`src/rtl/fpu_pkg.sv`:
```
// Shared FPU definitions: exception flag positions, flag vector type,
// canonical quiet NaN and round-mode encoding.
// No logic; constants and types only, imported by the fmul issue stage files.
package fpu_pkg;

  // Bit positions inside a 5-bit exception flag vector.
  localparam int FLAG_INVALID   = 4;
  localparam int FLAG_DIVZERO   = 3;
  localparam int FLAG_OVERFLOW  = 2;
  localparam int FLAG_UNDERFLOW = 1;
  localparam int FLAG_INEXACT   = 0;

  typedef logic [4:0] flags_t;

  // Canonical single-precision quiet NaN.
  localparam logic [31:0] QNAN32 = 32'h7FC0_0000;

  // Round-mode encoding carried with each request.
  typedef enum logic {
    RM_TRUNC   = 1'b0,
    RM_NEAREST = 1'b1
  } rm_e;

endpackage

```
`src/rtl/fmul_issue_if.sv`:
```
// Request / multiplier / result bundle of the fmul issue stage.
// No latency of its own; carries valid/ready on the request and result sides.
// Ports: in_* request (valid/ready), mul_* to and from fmul, out_* result
// (valid/ready), fflags/fflags_clr sticky exception flags, busy status.
// slave is the stage's view, master is the driving environment's view.
interface fmul_issue_if #(
  parameter int width = 32,
  parameter int tagw  = 4
);
  import fpu_pkg::*;

  logic              in_valid;
  logic              in_ready;
  logic [width-1:0]  in_a;
  logic [width-1:0]  in_b;
  logic              in_rm;
  logic [tagw-1:0]   in_tag;

  logic [width-1:0]  mul_a;
  logic [width-1:0]  mul_b;
  logic              mul_rm;
  logic [width-1:0]  mul_r;
  flags_t            mul_flags;

  logic              out_valid;
  logic              out_ready;
  logic [width-1:0]  out_r;
  flags_t            out_flags;
  logic [tagw-1:0]   out_tag;

  flags_t            fflags;
  logic              fflags_clr;
  logic              busy;

  modport slave (
    input  in_valid, in_a, in_b, in_rm, in_tag,
    input  mul_r, mul_flags,
    input  out_ready, fflags_clr,
    output in_ready,
    output mul_a, mul_b, mul_rm,
    output out_valid, out_r, out_flags, out_tag,
    output fflags, busy
  );

  modport master (
    output in_valid, in_a, in_b, in_rm, in_tag,
    output mul_r, mul_flags,
    output out_ready, fflags_clr,
    input  in_ready,
    input  mul_a, mul_b, mul_rm,
    input  out_valid, out_r, out_flags, out_tag,
    input  fflags, busy
  );

endinterface

```
`src/rtl/fmul_issue_fifo.sv`:
```
// Circular result FIFO with occupancy count; head is presented combinationally.
// Latency: an entry pushed at edge N is at the head from the cycle after N.
// Backpressure: caller guarantees no push when full; pop on empty is ignored.
// Ports: clk, rst_n; push/push_dat write side; pop read side; head (zero
// when empty) and count status.
module fmul_issue_fifo #(
  parameter int dw    = 8,
  parameter int depth = 3
) (
  input  logic                       clk,
  input  logic                       rst_n,
  input  logic                       push,
  input  logic [dw-1:0]              push_dat,
  input  logic                       pop,
  output logic [dw-1:0]              head,
  output logic [$clog2(depth+1)-1:0] count
);

  localparam int pw = (depth > 1) ? $clog2(depth) : 1;
  localparam int cw = $clog2(depth + 1);

  logic [dw-1:0] mem [depth];
  logic [pw-1:0] wr_ptr;
  logic [pw-1:0] rd_ptr;
  logic [cw-1:0] cnt;
  logic          pop_ok;

  // Pointers wrap at depth, which need not be a power of two.
  function automatic logic [pw-1:0] wrap_inc(input logic [pw-1:0] p);
    return (p == pw'(depth - 1)) ? '0 : p + 1'b1;
  endfunction

  assign pop_ok = pop & (cnt != '0);

  always_ff @(posedge clk or negedge rst_n) begin
    if (!rst_n) begin
      wr_ptr <= '0;
      rd_ptr <= '0;
      cnt    <= '0;
    end else begin
      if (push)   wr_ptr <= wrap_inc(wr_ptr);
      if (pop_ok) rd_ptr <= wrap_inc(rd_ptr);
      unique case ({push, pop_ok})
        2'b10:   cnt <= cnt + 1'b1;
        2'b01:   cnt <= cnt - 1'b1;
        default: cnt <= cnt;
      endcase
    end
  end

  // Storage needs no reset: an entry is only visible while counted.
  always_ff @(posedge clk) begin
    if (push) mem[wr_ptr] <= push_dat;
  end

  assign head  = (cnt != '0) ? mem[rd_ptr] : '0;
  assign count = cnt;

endmodule

```
`src/rtl/fmul_issue.sv`:
```
// Issue/retire stage around the combinational fmul: registers operands (S1),
// captures the result into an in-order FIFO, keeps sticky fflags.
// Latency 2 cycles accept-to-out_valid; in_ready is a registered credit check
// (S1 + FIFO occupancy < depth) with no path from out_ready.
// Ports: clk, rst_n (async, active low); io.slave carries request, fmul
// operand/result, result output, fflags/fflags_clr and busy.
module fmul_issue
  import fpu_pkg::*;
#(
  parameter int exp   = 8,
  parameter int frac  = 23,
  parameter int width = exp + frac + 1,
  parameter int tagw  = 4,
  parameter int depth = 3
) (
  input logic         clk,
  input logic         rst_n,
  fmul_issue_if.slave io
);

  localparam int cw = $clog2(depth + 1);

  typedef struct packed {
    logic [width-1:0] r;
    flags_t           flags;
    logic [tagw-1:0]  tag;
  } entry_t;

  logic             s1_valid;
  logic [width-1:0] s1_a;
  logic [width-1:0] s1_b;
  logic             s1_rm;
  logic [tagw-1:0]  s1_tag;

  logic [cw-1:0]    count;
  logic [cw:0]      occ;
  logic             accept;
  logic             pop;
  entry_t           push_dat;
  entry_t           head;
  flags_t           fflags_q;

  // Every op in S1 retires next edge, so S1 counts against FIFO room.
  assign occ         = {1'b0, count} + {{cw{1'b0}}, s1_valid};
  assign io.in_ready = (occ < (cw + 1)'(depth));
  assign accept      = io.in_valid & io.in_ready;

  // Operand registers only load on accept so fmul inputs stay quiet when idle.
  always_ff @(posedge clk or negedge rst_n) begin
    if (!rst_n) begin
      s1_valid <= 1'b0;
      s1_a     <= '0;
      s1_b     <= '0;
      s1_rm    <= 1'b0;
      s1_tag   <= '0;
    end else begin
      s1_valid <= accept;
      if (accept) begin
        s1_a   <= io.in_a;
        s1_b   <= io.in_b;
        s1_rm  <= io.in_rm;
        s1_tag <= io.in_tag;
      end
    end
  end

  assign io.mul_a  = s1_a;
  assign io.mul_b  = s1_b;
  assign io.mul_rm = s1_rm;

  always_comb begin
    push_dat       = '0;
    push_dat.r     = io.mul_r;
    push_dat.flags = io.mul_flags;
    push_dat.tag   = s1_tag;
  end

  fmul_issue_fifo #(
    .dw    ($bits(entry_t)),
    .depth (depth)
  ) u_fifo (
    .clk      (clk),
    .rst_n    (rst_n),
    .push     (s1_valid),
    .push_dat (push_dat),
    .pop      (pop),
    .head     (head),
    .count    (count)
  );

  assign io.out_valid = (count != '0);
  assign pop          = io.out_valid & io.out_ready;
  assign io.out_r     = head.r;
  assign io.out_flags = head.flags;
  assign io.out_tag   = head.tag;

  // Clear acts on the old value, so a clear coinciding with a pop keeps
  // exactly the popped flags.
  always_ff @(posedge clk or negedge rst_n) begin
    if (!rst_n) begin
      fflags_q <= '0;
    end else begin
      fflags_q <= (io.fflags_clr ? '0 : fflags_q) | (pop ? head.flags : '0);
    end
  end

  assign io.fflags = fflags_q;
  assign io.busy   = s1_valid | (count != '0);

endmodule

```
`src/flat_wrapper.sv`:
```
// flat-port wrapper written by rule: the top's interface ports become plain ports
module fmul_issue_flat import fpu_pkg::*;
#(
  parameter int exp   = 8,
  parameter int frac  = 23,
  parameter int width = exp + frac + 1,
  parameter int tagw  = 4,
  parameter int depth = 3
)
  (clk, rst_n, io_in_valid, io_in_a, io_in_b, io_in_rm, io_in_tag, io_mul_r, io_mul_flags, io_out_ready, io_fflags_clr, io_in_ready, io_mul_a, io_mul_b, io_mul_rm, io_out_valid, io_out_r, io_out_flags, io_out_tag, io_fflags, io_busy);
  fmul_issue_if #(.width(width), .tagw(tagw)) io_i ();
  input logic clk;
  input logic rst_n;
  input wire logic [$bits(io_i.in_valid)-1:0] io_in_valid;
  input wire logic [$bits(io_i.in_a)-1:0] io_in_a;
  input wire logic [$bits(io_i.in_b)-1:0] io_in_b;
  input wire logic [$bits(io_i.in_rm)-1:0] io_in_rm;
  input wire logic [$bits(io_i.in_tag)-1:0] io_in_tag;
  input wire logic [$bits(io_i.mul_r)-1:0] io_mul_r;
  input wire logic [$bits(io_i.mul_flags)-1:0] io_mul_flags;
  input wire logic [$bits(io_i.out_ready)-1:0] io_out_ready;
  input wire logic [$bits(io_i.fflags_clr)-1:0] io_fflags_clr;
  output wire logic [$bits(io_i.in_ready)-1:0] io_in_ready;
  output wire logic [$bits(io_i.mul_a)-1:0] io_mul_a;
  output wire logic [$bits(io_i.mul_b)-1:0] io_mul_b;
  output wire logic [$bits(io_i.mul_rm)-1:0] io_mul_rm;
  output wire logic [$bits(io_i.out_valid)-1:0] io_out_valid;
  output wire logic [$bits(io_i.out_r)-1:0] io_out_r;
  output wire logic [$bits(io_i.out_flags)-1:0] io_out_flags;
  output wire logic [$bits(io_i.out_tag)-1:0] io_out_tag;
  output wire logic [$bits(io_i.fflags)-1:0] io_fflags;
  output wire logic [$bits(io_i.busy)-1:0] io_busy;
  assign io_i.in_valid = io_in_valid;
  assign io_i.in_a = io_in_a;
  assign io_i.in_b = io_in_b;
  assign io_i.in_rm = io_in_rm;
  assign io_i.in_tag = io_in_tag;
  assign io_i.mul_r = io_mul_r;
  assign io_i.mul_flags = io_mul_flags;
  assign io_i.out_ready = io_out_ready;
  assign io_i.fflags_clr = io_fflags_clr;
  assign io_in_ready = io_i.in_ready;
  assign io_mul_a = io_i.mul_a;
  assign io_mul_b = io_i.mul_b;
  assign io_mul_rm = io_i.mul_rm;
  assign io_out_valid = io_i.out_valid;
  assign io_out_r = io_i.out_r;
  assign io_out_flags = io_i.out_flags;
  assign io_out_tag = io_i.out_tag;
  assign io_fflags = io_i.fflags;
  assign io_busy = io_i.busy;
  fmul_issue #(.exp(exp), .frac(frac), .width(width), .tagw(tagw), .depth(depth)) u_core (.clk(clk), .rst_n(rst_n), .io(io_i));
endmodule
```
`config.mk`:
```
export PLATFORM = asap7
export DESIGN_NAME = fmul_issue_flat
export DESIGN_NICKNAME = d
export VERILOG_FILES = /design/src/rtl/fpu_pkg.sv /design/src/rtl/fmul_issue_if.sv /design/src/rtl/fmul_issue_fifo.sv /design/src/rtl/fmul_issue.sv /design/src/flat_wrapper.sv
export SDC_FILE = /design/constraint.sdc
export NUM_CORES = 1
export LEC_CHECK = 0
export BUFFER_PORTS_ARGS = -buffer_cell BUFx2_ASAP7_75t_R
export CAP_MARGIN = 40
export CELL_PAD_IN_SITES_DETAIL_PLACEMENT = 1
export CELL_PAD_IN_SITES_GLOBAL_PLACEMENT = 1
export CORE_UTILIZATION = 37
export CORNER = TC
export CTS_CLUSTER_DIAMETER = 15
export DETAILED_ROUTE_END_ITERATION = 8
export PLACE_DENSITY = 0.82
export RECOVER_POWER = 50
export SLEW_MARGIN = 20
export SYNTH_ARGS = -nofsm -noshare
export SYNTH_HDL_FRONTEND = slang
export SYNTH_SLANG_ARGS = --single-unit
```
`constraint.sdc`:
```
# times in ps, capacitances in fF
create_clock -name clk -period 270 [get_ports clk]
set_clock_uncertainty 10 [all_clocks]
set_input_delay 13.5 -clock clk [delete_from_list [all_inputs] [get_ports clk]]
set_output_delay 13.5 -clock clk [all_outputs]
set_load 0.5 [all_outputs]
```
`asap7_excerpts/config.mk`:
```
# Some lines of asap7/config.mk
# A value set with ?= is a default, which the design's own settings replace.
export DONT_USE_CELLS          = *x1p*_ASAP7* *xp*_ASAP7*
export DONT_USE_CELLS          += SDF* ICG*
export IO_PLACER_H             ?= M4
export IO_PLACER_V             ?= M5
export MIN_ROUTING_LAYER       ?= M2
export MIN_CLK_ROUTING_LAYER   ?= M4
export MAX_ROUTING_LAYER       ?= M7
```
`asap7_excerpts/tech.lef`:
```
# Some lines of asap7/lef/asap7_tech_1x_201209.lef
LAYER M1
  TYPE ROUTING ;
  DIRECTION VERTICAL ;
  PITCH 0.036 ;
  WIDTH 0.018 ;
END M1
LAYER M2
  TYPE ROUTING ;
  DIRECTION HORIZONTAL ;
  WIDTH 0.018 ;
  PITCH 0.045 0.036 ;
END M2
LAYER M3
  TYPE ROUTING ;
  DIRECTION VERTICAL ;
  PITCH 0.036 ;
  WIDTH 0.018 ;
END M3
LAYER M4
  TYPE ROUTING ;
  DIRECTION HORIZONTAL ;
  PITCH 0.048 ;
  WIDTH 0.024 ;
END M4
LAYER M5
  TYPE ROUTING ;
  DIRECTION VERTICAL ;
  PITCH 0.048 ;
  WIDTH 0.024 ;
END M5
LAYER M6
  TYPE ROUTING ;
  DIRECTION HORIZONTAL ;
  PITCH 0.064 ;
  WIDTH 0.032 ;
END M6
LAYER M7
  TYPE ROUTING ;
  DIRECTION VERTICAL ;
  PITCH 0.064 ;
  WIDTH 0.032 ;
  TYPE ROUTING ;
  DIRECTION VERTICAL ;
END M7
# Some lines of asap7/lef/asap7sc7p5t_28_R_1x_220121a.lef
SITE asap7sc7p5t
  CLASS CORE ;
  SIZE 0.054 BY 0.270 ;
END asap7sc7p5t
```
`asap7_excerpts/setRC.tcl`:
```
# Some lines of asap7/setRC.tcl
# Resistance in kohm and capacitance in fF, per um of wire. Final timing uses extracted values instead.
set_layer_rc -layer M2 -resistance 4.62311E-02 -capacitance 1.84542E-01
set_layer_rc -layer M3 -resistance 3.63251E-02 -capacitance 1.53955E-01
set_layer_rc -layer M4 -resistance 2.03083E-02 -capacitance 1.89434E-01
set_layer_rc -layer M5 -resistance 1.93005E-02 -capacitance 1.71593E-01
set_layer_rc -layer M6 -resistance 1.18619E-02 -capacitance 1.76146E-01
set_layer_rc -layer M7 -resistance 1.25311E-02 -capacitance 1.47030E-01
set_wire_rc -signal -resistance 3.23151E-02 -capacitance 1.73323E-01
set_wire_rc -clock -resistance 5.13971E-02 -capacitance 1.44549E-01
```
`asap7_excerpts/cells.lib`:
```
/* Parts of the Liberty data used for synthesis and timing (excerpt, values as in the source).
   Cells: for some kinds of gate, the type with the most total area after synthesis (run 1). It also
   covers part of the worst setup path after layout (run 1). Delay tables are given for some arcs of
   that path, cut to the rows and columns near its slews and loads. Of an arc's conditions, only
   those that set its delay on the path are kept. All files have the units and conditions of the
   first. Everything else is left out. */
/* asap7/lib/NLDM/asap7sc7p5t_AO_RVT_TT_nldm_211120.lib.gz */
library (asap7sc7p5t_AO_RVT_TT_nldm_211120) {
  delay_model : table_lookup;
  capacitive_load_unit (1,ff);
  leakage_power_unit : "1pW";
  time_unit : "1ps";
  voltage_unit : "1V";
  input_threshold_pct_fall : 50;
  input_threshold_pct_rise : 50;
  nom_temperature : 25;
  nom_voltage : 0.7;
  output_threshold_pct_fall : 50;
  output_threshold_pct_rise : 50;
  slew_lower_threshold_pct_fall : 10;
  slew_lower_threshold_pct_rise : 10;
  slew_upper_threshold_pct_fall : 90;
  slew_upper_threshold_pct_rise : 90;
  operating_conditions (PVT_0P7V_25C) {
    process : 1;
    temperature : 25;
    voltage : 0.7;
  }
  lu_table_template (delay_template_7x7_x1) {
    variable_1 : input_net_transition;
    variable_2 : total_output_net_capacitance;
  }
  cell (AO21x1_ASAP7_75t_R) {
    area : 0.08748;
    leakage_power () {
      value : 121.333;
    }
    pin (Y) {
      direction : output;
      function : "(A1 * A2) + (B)";
      max_capacitance : 46.08;
      timing () {
        related_pin : "B";
        timing_sense : positive_unate;
        timing_type : combinational;
        when : "(!A1 * A2)";
        cell_fall (delay_template_7x7_x1) {
          index_1 ("5, 10");
          index_2 ("0.72, 1.44");
          values ( \
            "20.81, 23.8612", \
            "22.0584, 25.1099" \
          );
        }
      }
    }
    pin (A1) {
      direction : input;
      capacitance : 0.556025;
    }
    pin (A2) {
      direction : input;
      capacitance : 0.57002;
    }
    pin (B) {
      direction : input;
      capacitance : 0.570737;
    }
  }
  cell (AO21x2_ASAP7_75t_R) {
    area : 0.10206;
    pin (Y) {
      direction : output;
      function : "(A1 * A2) + (B)";
      max_capacitance : 92.16;
      timing () {
        related_pin : "A2";
        timing_sense : positive_unate;
        timing_type : combinational;
        cell_fall (delay_template_7x7_x1) {
          index_1 ("10, 20, 40");
          index_2 ("2.88, 5.76");
          values ( \
            "28.4278, 34.1788", \
            "31.4617, 37.1796", \
            "37.398, 43.0959" \
          );
        }
      }
    }
    pin (A1) {
      direction : input;
      capacitance : 0.556339;
    }
    pin (A2) {
      direction : input;
      capacitance : 0.5718;
    }
    pin (B) {
      direction : input;
      capacitance : 0.572446;
    }
  }
}
/* asap7/lib/NLDM/asap7sc7p5t_INVBUF_RVT_TT_nldm_220122.lib.gz */
library (asap7sc7p5t_INVBUF_RVT_TT_nldm_211120) {
  lu_table_template (delay_template_7x7_x1) {
    variable_1 : input_net_transition;
    variable_2 : total_output_net_capacitance;
  }
  cell (BUFx2_ASAP7_75t_R) {
    area : 0.0729;
    pin (Y) {
      direction : output;
      function : "A";
      max_capacitance : 92.16;
      timing () {
        related_pin : "A";
        timing_sense : positive_unate;
        timing_type : combinational;
        cell_rise (delay_template_7x7_x1) {
          index_1 ("10, 20, 40");
          index_2 ("1.44, 2.88");
          values ( \
            "18.9382, 22.2233", \
            "22.2077, 25.515", \
            "27.6291, 31.04" \
          );
        }
      }
    }
    pin (A) {
      direction : input;
      capacitance : 0.534279;
    }
  }
  cell (BUFx6f_ASAP7_75t_R) {
    area : 0.1458;
    pin (Y) {
      direction : output;
      function : "A";
      max_capacitance : 184.32;
      timing () {
        related_pin : "A";
        timing_sense : positive_unate;
        timing_type : combinational;
        cell_fall (delay_template_7x7_x1) {
          index_1 ("10, 20, 40");
          index_2 ("2.88, 5.76, 11.52, 23.04");
          values ( \
            "17.6858, 19.9362, 23.7036, 30.4251", \
            "21.2604, 23.4789, 27.2467, 33.9522", \
            "27.2737, 29.6023, 33.501, 40.2615" \
          );
        }
      }
    }
    pin (A) {
      direction : input;
      capacitance : 1.20287;
    }
  }
}
/* asap7/lib/NLDM/asap7sc7p5t_OA_RVT_TT_nldm_211120.lib.gz */
library (asap7sc7p5t_OA_RVT_TT_nldm_211120) {
  cell (OA211x2_ASAP7_75t_R) {
    area : 0.11664;
    leakage_power () {
      value : 158.446;
    }
    pin (Y) {
      direction : output;
      function : "(A1 * B * C) + (A2 * B * C)";
      max_capacitance : 92.16;
    }
    pin (A1) {
      direction : input;
      capacitance : 0.488092;
    }
    pin (A2) {
      direction : input;
      capacitance : 0.516908;
    }
    pin (B) {
      direction : input;
      capacitance : 0.393812;
    }
    pin (C) {
      direction : input;
      capacitance : 0.404454;
    }
  }
}
/* asap7/lib/NLDM/asap7sc7p5t_SEQ_RVT_TT_nldm_220123.lib */
library (asap7sc7p5t_SEQ_RVT_TT_nldm_220123) {
  lu_table_template (delay_template_7x7) {
    variable_1 : input_net_transition;
    variable_2 : total_output_net_capacitance;
  }
  cell (DFFASRHQNx1_ASAP7_75t_R) {
    area : 0.37908;
    pin (QN) {
      direction : output;
      function : "IQN";
      max_capacitance : 46.08;
      timing () {
        related_pin : "CLK";
        timing_sense : non_unate;
        timing_type : rising_edge;
        cell_fall (delay_template_7x7) {
          index_1 ("5, 10, 20, 40");
          index_2 ("0.72, 1.44");
          values ( \
            "52.3163, 58.133", \
            "54.0278, 59.8579", \
            "57.3852, 63.2169", \
            "63.0432, 68.8819" \
          );
        }
      }
    }
    pin (CLK) {
      direction : input;
      capacitance : 0.462899;
    }
    pin (D) {
      direction : input;
      capacitance : 0.561679;
    }
    pin (RESETN) {
      direction : input;
      capacitance : 0.73979;
    }
    pin (SETN) {
      direction : input;
      capacitance : 1.07945;
    }
    ff (IQN,IQNN) {
      clear : "!SETN";
      clocked_on : "CLK";
      next_state : "!D";
      preset : "!RESETN";
    }
  }
  cell (DFFHQNx1_ASAP7_75t_R) {
    area : 0.2916;
    leakage_power () {
      value : 229.737;
    }
    pin (QN) {
      direction : output;
      function : "IQN";
      max_capacitance : 46.08;
    }
    pin (CLK) {
      direction : input;
      capacitance : 0.474736;
    }
    pin (D) {
      direction : input;
      capacitance : 0.558822;
    }
    ff (IQN,IQNN) {
      clocked_on : "CLK";
      next_state : "!D";
    }
  }
}
/* asap7/lib/NLDM/asap7sc7p5t_SIMPLE_RVT_TT_nldm_211120.lib.gz */
library (asap7sc7p5t_SIMPLE_RVT_TT_nldm_211120) {
  lu_table_template (delay_template_7x7_x1) {
    variable_1 : input_net_transition;
    variable_2 : total_output_net_capacitance;
  }
  cell (AND2x2_ASAP7_75t_R) {
    area : 0.08748;
    pin (Y) {
      direction : output;
      function : "(A * B)";
      max_capacitance : 92.16;
      timing () {
        related_pin : "B";
        timing_sense : positive_unate;
        timing_type : combinational;
        cell_fall (delay_template_7x7_x1) {
          index_1 ("10, 20");
          index_2 ("1.44, 2.88");
          values ( \
            "20.6979, 23.8095", \
            "24.3725, 27.4639" \
          );
        }
      }
    }
    pin (A) {
      direction : input;
      capacitance : 0.483326;
    }
    pin (B) {
      direction : input;
      capacitance : 0.526322;
    }
  }
  cell (AND3x1_ASAP7_75t_R) {
    area : 0.08748;
    leakage_power () {
      value : 100.76;
    }
    pin (Y) {
      direction : output;
      function : "(A * B * C)";
      max_capacitance : 46.08;
    }
    pin (A) {
      direction : input;
      capacitance : 0.589755;
    }
    pin (B) {
      direction : input;
      capacitance : 0.553015;
    }
    pin (C) {
      direction : input;
      capacitance : 0.55229;
    }
  }
  cell (NOR2x1_ASAP7_75t_R) {
    area : 0.08748;
    leakage_power () {
      value : 82.0628;
    }
    pin (Y) {
      direction : output;
      function : "(!A * !B)";
      max_capacitance : 46.08;
      timing () {
        related_pin : "B";
        timing_sense : negative_unate;
        timing_type : combinational;
        cell_rise (delay_template_7x7_x1) {
          index_1 ("10, 20");
          index_2 ("0.72, 1.44, 2.88");
          values ( \
            "9.71345, 12.7294, 18.3724", \
            "12.2779, 15.8252, 21.623" \
          );
        }
      }
    }
    pin (A) {
      direction : input;
      capacitance : 1.00136;
    }
    pin (B) {
      direction : input;
      capacitance : 1.01718;
    }
  }
}
```
The excerpt's cells in the synthesized netlist (run 1)
{ "synth_cell_usage": {"columns": ["lib_cell", "n", "total_area_um2"], "rows": [
  ["DFFHQNx1", 123, 35.867],
  ["DFFASRHQNx1", 81, 30.705],
  ["AO21x1", 143, 12.510],
  ["NOR2x1", 120, 10.498],
  ["AND3x1", 66, 5.774],
  ["AO21x2", 52, 5.307],
  ["OA211x2", 37, 4.316],
  ["BUFx6f", 19, 2.770],
  ["BUFx2", 34, 2.479],
  ["AND2x2", 10, 0.875],
  ["types not in the excerpt (19)", 227, 20.879],
  ["all cells", 912, 131.978]
]} }

Worst setup path after layout (run 1), arc by arc
Loads are pin plus wire capacitance. Wire resistance can move a delay away from a plain table lookup.
{ "layout_launch": {"kind": "reg-to-output", "launch_clock_arrival_ps": 97.0} }
{ "layout_arcs": {"columns": ["lib_cell", "pins", "edge_in_out", "wire_delay_in_ps", "input_slew_ps", "fanout", "load_cap_fF", "arc_delay_ps"], "rows": [
  ["DFFASRHQNx1", "CLK -> QN", "rise -> fall", 0.0, 15.1, 1, 1.26, 60.1],
  ["BUFx6f", "A -> Y", "fall -> fall", 0.1, 25.9, 5, 9.81, 27.0],
  ["BUFx6f", "A -> Y", "fall -> fall", 2.1, 18.9, 10, 7.96, 23.4],
  ["AND2x2", "B -> Y", "fall -> fall", 2.8, 17.6, 1, 0.93, 22.4],
  ["AO21x1", "B -> Y", "fall -> fall", 0.1, 8.6, 1, 1.12, 23.4],
  ["AO21x2", "A2 -> Y", "fall -> fall", 0.1, 12.8, 2, 3.03, 29.4],
  ["NOR2x1", "B -> Y", "fall -> rise", 0.3, 17.6, 1, 0.85, 12.3],
  ["BUFx2", "A -> Y", "rise -> rise", 0.1, 15.6, 1, 0.82, 19.3]
]} }
{ "layout_capture": {"t_arrival_ps": 319.8, "required_time_ps": 246.5, "slack_ps": -73.3} }

==> flow_summary.toml, run 1 <==
[synthesis]
synthCells = 912
synth_top_cell_area_share_pct = 27.18
ys_seq_elements = 204
netlist_top_cells_count = "143 x AO21x1, 123 x DFFHQNx1, 120 x NOR2x1"
synthTopCellsByArea = "DFFHQNx1 27%, DFFASRHQNx1 23%, AO21x1 9.5%, NOR2x1 8.0%, AOI211x1 4.8%"
yosys_most_used_dff = "DFFHQNx1"
ys_seq_area_share_pct = 50.44
synth.distinct_cells = 29
yosysWarnings = 1
async_flop_share_pct = 39.71
yosys.area.top_type = "DFFHQNx1"
avgSynthCellArea_um2 = 0.1447
syn_area_um2 = 132.0
yosysMostFrequentCell = "AO21x1"

[clocking]
clk_latency_ps = 97
path_clk_slew_ps = 15
clock-sinks = 204
cts-root-buf = "BUFx4"
cts_tree = "done"
cts_buffers = 26
htreeDepth = 1
clk_path_buf_depth = 3

[timing]
max_freq_ghz = 2.913
setup_viol = 113
maxSlewHeadroom_pct = 20.35
drv_slew = 0
hold_viol_final = 0
worst_slew_pin_slew_ps = 254.9
timing.final.ws_setup_ps = -73.35
rsz0062_at_grt = "yes"
timing.final.crit_share_pct = 127.2
final.min_clock_period_ps = 343.3

[min_path]
hold_path_end = "u_core.io.fflags[2]"
hold_depth = 7
min_path_type = "input port to register"
min_from = "io_fflags_clr"

[setup_path]
max_stage_delay_ps = 60
reg2reg_setup_slack_ps = -22
path_max_fanout = 10
r2r_cells = 6
cp_slowest_cell = "DFFASRHQNx1"
start_kind = "register"
reg2reg_from = "u_core.u_fifo.count[0]"
cp.required_ps = 247
r2r_end = "u_core.io.mul_a[12]"
crit_family = "buffers and inverters"
criticalPathCategory = "register to output port"
end_kind = "output port"
worstPathArrival_ps = 320
cpMostUsedCell = "BUFx6f"
critPathLaunch = "u_core.u_fifo.rd_ptr[0]"
path_buf_inv = 3
cp_cell_sequence = "BUFx6f -> BUFx6f -> AND2x2 -> AO21x1 -> AO21x2 -> NOR2x1 -> BUFx2"

[placement]
pre_cts_slack_ps = 20.60
placed_area_um2 = 151.0
dp_hpwl_um = 2080
portBuffers = 224
gp_congestion = 0.5372

[drt]
wire_per_inst_um = 2.433
dr_wl_m3_um = 2506
wirelength_um = 4531
first_pass_iters = 4
vias = 12020
m2Wirelength_um = 1451
vias_per_cell = 6.456
drt_iter0_drc = 219
drcViolationCount = 0
route.m4.wl_um = 292
antenna_left = 0

[run]
drv_cap = 0

[global_route]
grt_pass1_wl_um = 5659
grt_usage_pct = 10.02
overflow = 0
grt_pass1_vias = 10840
grt_max_degree = 64

[pwr]
sw_frac_of_total_pct = 33.31
pwr-share-seq_pct = 36.5
combPwrFrac_pct = 46.9
p_sw_mw = 1.628
internal_power_mw = 3.258
p_total_mw = 4.886
powerDensity_mw_per_mm2 = 24730
leakagePower_nw = 157.2
max-vdd-ir-drop_mv = 6.225
power_frac_clock_pct = 16.6

[die]
die_h_um = 20.89
row_count = 69
die_x_um = 20.89
ios = 225
die_area_um2 = 436.2
core_area_um2 = 351.1
start_util_pct = 37.59

[finish]
drive_gt1_share_pct = 55.92
regArea_um2 = 66.57
multiInputGateArea_um2 = 53.32
final_area_um2 = 197.6
fill_cells = 2614
antenna_cells = 0
area_delta_synth_final_pct = 49.71
final_nets = 1817

[run_status]
violations = "negative setup slack"
status = "complete, but fails checks"
==> kinds of logic after synthesis <==
kind of cell | share of synthesized area (%)
AND/OR/NAND/NOR | 16.76
XOR/XNOR | 0.1215
flip-flops | 50.44
buffers and inverters | 9.136
AO/OA/AOI/OAI | 23.51
other | 0.03314
==> per-stage QoR <==
step                util (%)  hold slack (ps)  instances  setup TNS [ps]
global placement       43.00            12.91       1307               0
floorplan                  -           -17.66        992               0
global route           56.28            1.412       1862           -4678
finish                 56.28            6.263       1862           -3602
CTS                    51.51           -63.77       1638           -2566
detailed placement     43.00            13.38       1307               0
==> layout make-up <==
class                   instances  share of cell area, %
clock buffers                  44                  3.461
clock inverters                 2                0.05903
inverters                      92                  2.125
multi-input cells             543                  26.98
flip-flops and latches        204                  33.69
well taps                     138                  2.037
tie cells                      81                  1.793
repair buffers                758                  29.85
==> layer usage <==
metal  vias up  track usage [%]  share of wire [%]
M5           0            3.401                6.2
M6           0                0                  0
M7           -                0                  0
M4         213            2.169                6.4
M3         697            22.80                 55
M2        6576            20.00                 32
M1        4536                -                  -
==> cell usage in the layout, fill, tap and decap left out, types with 2 or more instances in the layout <==
| cell type | netlist | layout |
|---|---|---|
| BUFx12f | 6 | 5 |
| BUFx2 | 34 | 693 |
| NOR2x1 | 120 | 120 |
| TIEHIx1 | 1 | 81 |
| DFFHQNx1 | 123 | 123 |
| AO21x2 | 52 | 55 |
| BUFx4 | 0 | 3 |
| INVx2 | 3 | 3 |
| AND2x2 | 10 | 10 |
| OAI22x1 | 5 | 5 |
| BUFx4f | 0 | 9 |
| OR2x2 | 36 | 36 |
| DFFASRHQNx1 | 81 | 81 |
| AND3x1 | 66 | 66 |
| BUFx8 | 0 | 29 |
| AND4x1 | 2 | 2 |
| BUFx6f | 19 | 15 |
| NAND2x1 | 13 | 14 |
| BUFx10 | 0 | 3 |
| OA211x2 | 37 | 37 |
| BUFx3 | 12 | 42 |
| OA21x2 | 16 | 16 |
| AO21x1 | 143 | 140 |
| INVx1 | 89 | 88 |
| AOI211x1 | 36 | 36 |
| BUFx16f | 0 | 2 |
==> what timing repair did <==
item	CTS	global route
endpoints found under the setup margin	44	96
hold buffers	274	219
gates resized for setup	68	11
endpoints found under the hold margin	271	74
cloned	3	3
setup buffers	8	2
pin swaps	10	13
==> power by group through the flow <==
stage | registers, mW | clock network, mW | logic, mW
2_1_floorplan | 1.77 | 0 | 1.53
3_3_place_gp | 1.79 | 0 | 1.90
3_5_place_dp | 1.79 | 0 | 1.92
4_1_cts | 1.77 | 0.811 | 2.17
5_1_grt | 1.80 | 0.845 | 2.40
6_report | 1.78 | 0.811 | 2.29
==> state kept, by name, indices dropped and copies added, names as in the netlist <==
register / count
u_core.io.fflags: 5
u_core.u_fifo.count: 2
u_core.io.mul_b: 32
u_core.io.mul_rm: 1
u_core.io.mul_a: 32
u_core.s1_valid: 1
u_core.u_fifo.rd_ptr: 2
u_core.s1_tag: 4
u_core.u_fifo.wr_ptr: 2
u_core.u_fifo.mem: 123
==> tightest hold or removal path, stage by stage <==
cell and delay [ps]:
BUFx2 14, BUFx2 16, BUFx2 16, BUFx2 16, BUFx2 16, BUFx2 24, OAI22x1 11
==> worst max path at each step <==
stage	to	slack [ps]	depth (start not counted)
after global routing	io_out_r[29]	-88	4
after floorplan	u_core.io.fflags[2]	36	5
after global placement	io_out_flags[0]	24	6
final	io_out_flags[4]	-73	7
after CTS	io_out_tag[3]	-67	6
after detailed placement	u_core.u_fifo.rd_ptr[0]	21	5
Note: power is estimated with default switching activity, not from simulation.
==> run 2, diff against run 1 <==
- RECOVER_POWER: 50 -> 100
- REMOVE_ABC_BUFFERS: default -> 1
- clock period: 270 -> 380 ps (I/O delays scaled with it)
==> run 2 against run 1 <==
The flow still finishes with violations (negative setup slack). Critical path depth down 1. Core utilization shrank 0.46 points. Final cell count rose by 0.64%. Final area fell by 0.82%. Die area unchanged. Register-to-register slack better by 15 ps. Clock power decreased by 25%. Worst setup slack improved by 66 ps. Via count is 2.9% higher. Global-route usage grew 0.48 points. Non-clock buffer count rose by 9. Critical path type is now register to register.
==> flow_summary.toml, run 2 (same netlist as run 1, synthesis figures left out) <==
[clocking]
path_clk_slew_ps = 17
cts_tree = "done"
cts_buffers = 26
clk_path_buf_depth = 3
clk_latency_ps = 98
htreeDepth = 1
clock-sinks = 204
cts-root-buf = "BUFx4"

[setup_path]
path_max_fanout = 80
criticalPathCategory = "register to register"
start_kind = "register"
end_kind = "register"
worstPathArrival_ps = 471
cp.required_ps = 464

[pwr]
powerDensity_mw_per_mm2 = 18120
leakagePower_nw = 153.2
max-vdd-ir-drop_mv = 4.606

[timing]
tns_ps = -15.74
max_freq_ghz = 2.583
drv_slew = 0
setup_viol = 3
final.min_clock_period_ps = 387.1
worst_slew_pin_slew_ps = 280.6
rsz0062_at_grt = "yes"
timing.final.ws_setup_ps = -7.127
hold_viol_final = 0
maxSlewHeadroom_pct = 12.32
timing.final.crit_share_pct = 101.9

[finish]
antenna_cells = 0
drive_gt1_share_pct = 56.11
final_common_cell = "BUFx2"
fill_cells = 2634
final_nets = 1827
largest_register_ffs = 123
area_delta_synth_final_pct = 48.49
mostFrequentLayoutCells = "754 x BUFx2, 143 x AO21x1, 123 x DFFHQNx1"
largest-register = "u_core.u_fifo.mem"
stdcell_count = 1874
postLayoutCoreUtil_pct = 55.82

[die]
start_util_pct = 37.59
ios = 225
row_count = 69
die_h_um = 20.89
core_area_um2 = 351.1
die_x_um = 20.89
die_area_um2 = 436.2

[drt]
wirelength_um = 4660
antenna_left = 0
wire_per_inst_um = 2.487
first_pass_iters = 4
m2Wirelength_um = 1581
drcViolationCount = 0
vias_per_cell = 6.599
dr_wl_m3_um = 2432
drt_iter0_drc = 285
route.m4.wl_um = 520
vias = 12370

[run_status]
status = "complete, but fails checks"
violations = "negative setup slack"

[placement]
gp_congestion = 0.5341
portBuffers = 224
dp_hpwl_um = 2078
place_inst = 1298
pre_cts_slack_ps = 84.78

[global_route]
grt_usage_pct = 10.50
grt_pass1_vias = 10520
grt_max_degree = 81
overflow = 0
grt_pass1_wl_um = 5836

[min_path]
min_path_type = "input port to register"

[run]
drv_cap = 0
==> run 2: cell types whose count changed in the layout (fill, tap and decap cells not counted), sizes merged <==
cell  previous run  this run
INV             94        93
AND2            11        12
BUF            802       814
==> run 2: report_power, final <==
part,leakage (nW),internal (mW),switching (mW)
clock network,9.92,0.363,0.243
registers,42.1,1.09,0.187
logic,101,0.907,0.763
==> run 2: final timing paths <==
path | start | to | slack [ps] | cells after the start
max | u_core.s1_valid | u_core.u_fifo.mem[0][18] | -7 | 6
min reg2reg | u_core.io.fflags[0] | u_core.io.fflags[0] | 46 | 1
max in group asynchronous | rst_n | u_core.io.mul_a[21] | 250 | 7
min in group asynchronous | rst_n | u_core.io.mul_a[20] | 22 | 6
max reg2reg | u_core.s1_valid | u_core.u_fifo.mem[0][18] | -7 | 6
min | io_in_valid | u_core.io.mul_a[5] | 4 | 5
==> run 2: timing repair <==
item / CTS / global route
pin swaps: 0 / 4
hold buffers: 272 / 248
setup buffers: 0 / 7
gates resized for setup: 5 / 12
endpoints found under the hold margin: 229 / 116
setup endpoints to repair: 18 / 33
gates cloned: 0 / 1
==> run 2: final cells by class <==
cell class / instances / area [um^2] / share of cell area [%]
clock buffers: 47 / 7.348 / 3.750
clock inverters: 1 / 0.07290 / 0.03720
inverters: 92 / 4.112 / 2.098
multi-input cells: 544 / 53.48 / 27.29
flip-flops and latches: 204 / 66.57 / 33.97
well taps: 138 / 4.024 / 2.053
tie cells: 81 / 3.543 / 1.808
repair buffers: 767 / 56.82 / 28.99
==> run 2: metal layers <==
metal	share of wire, %	up-vias	track usage (%)
M1	-	4559	-
M2	34	6792	22.23
M3	52	895	22.63
M4	11	118	3.711
M5	2.7	2	2.326
M6	0	0	0
M7	0	-	0
==> run 2: through the flow <==
step | hold slack (ps) | cell area, um^2 | power, mW
6_report | 3.607 | 196.0 | 3.551
5_1_grt | 0.6848 | 196.0 | 3.669
4_1_cts | -60.95 | 176.9 | 3.341
3_5_place_dp | 33.76 | 149.6 | 2.618
3_3_place_gp | 33.47 | 149.6 | 2.601
2_1_floorplan | -12.16 | 127.5 | 2.242
==> run 2: critical path, stage by stage, from the launching register on <==
cell and delay (ps):
DFFASRHQNx1 80, INVx1 37, AND3x1 46, BUFx10 37
NOR2x1 34, AO21x1 29, BUFx2 20
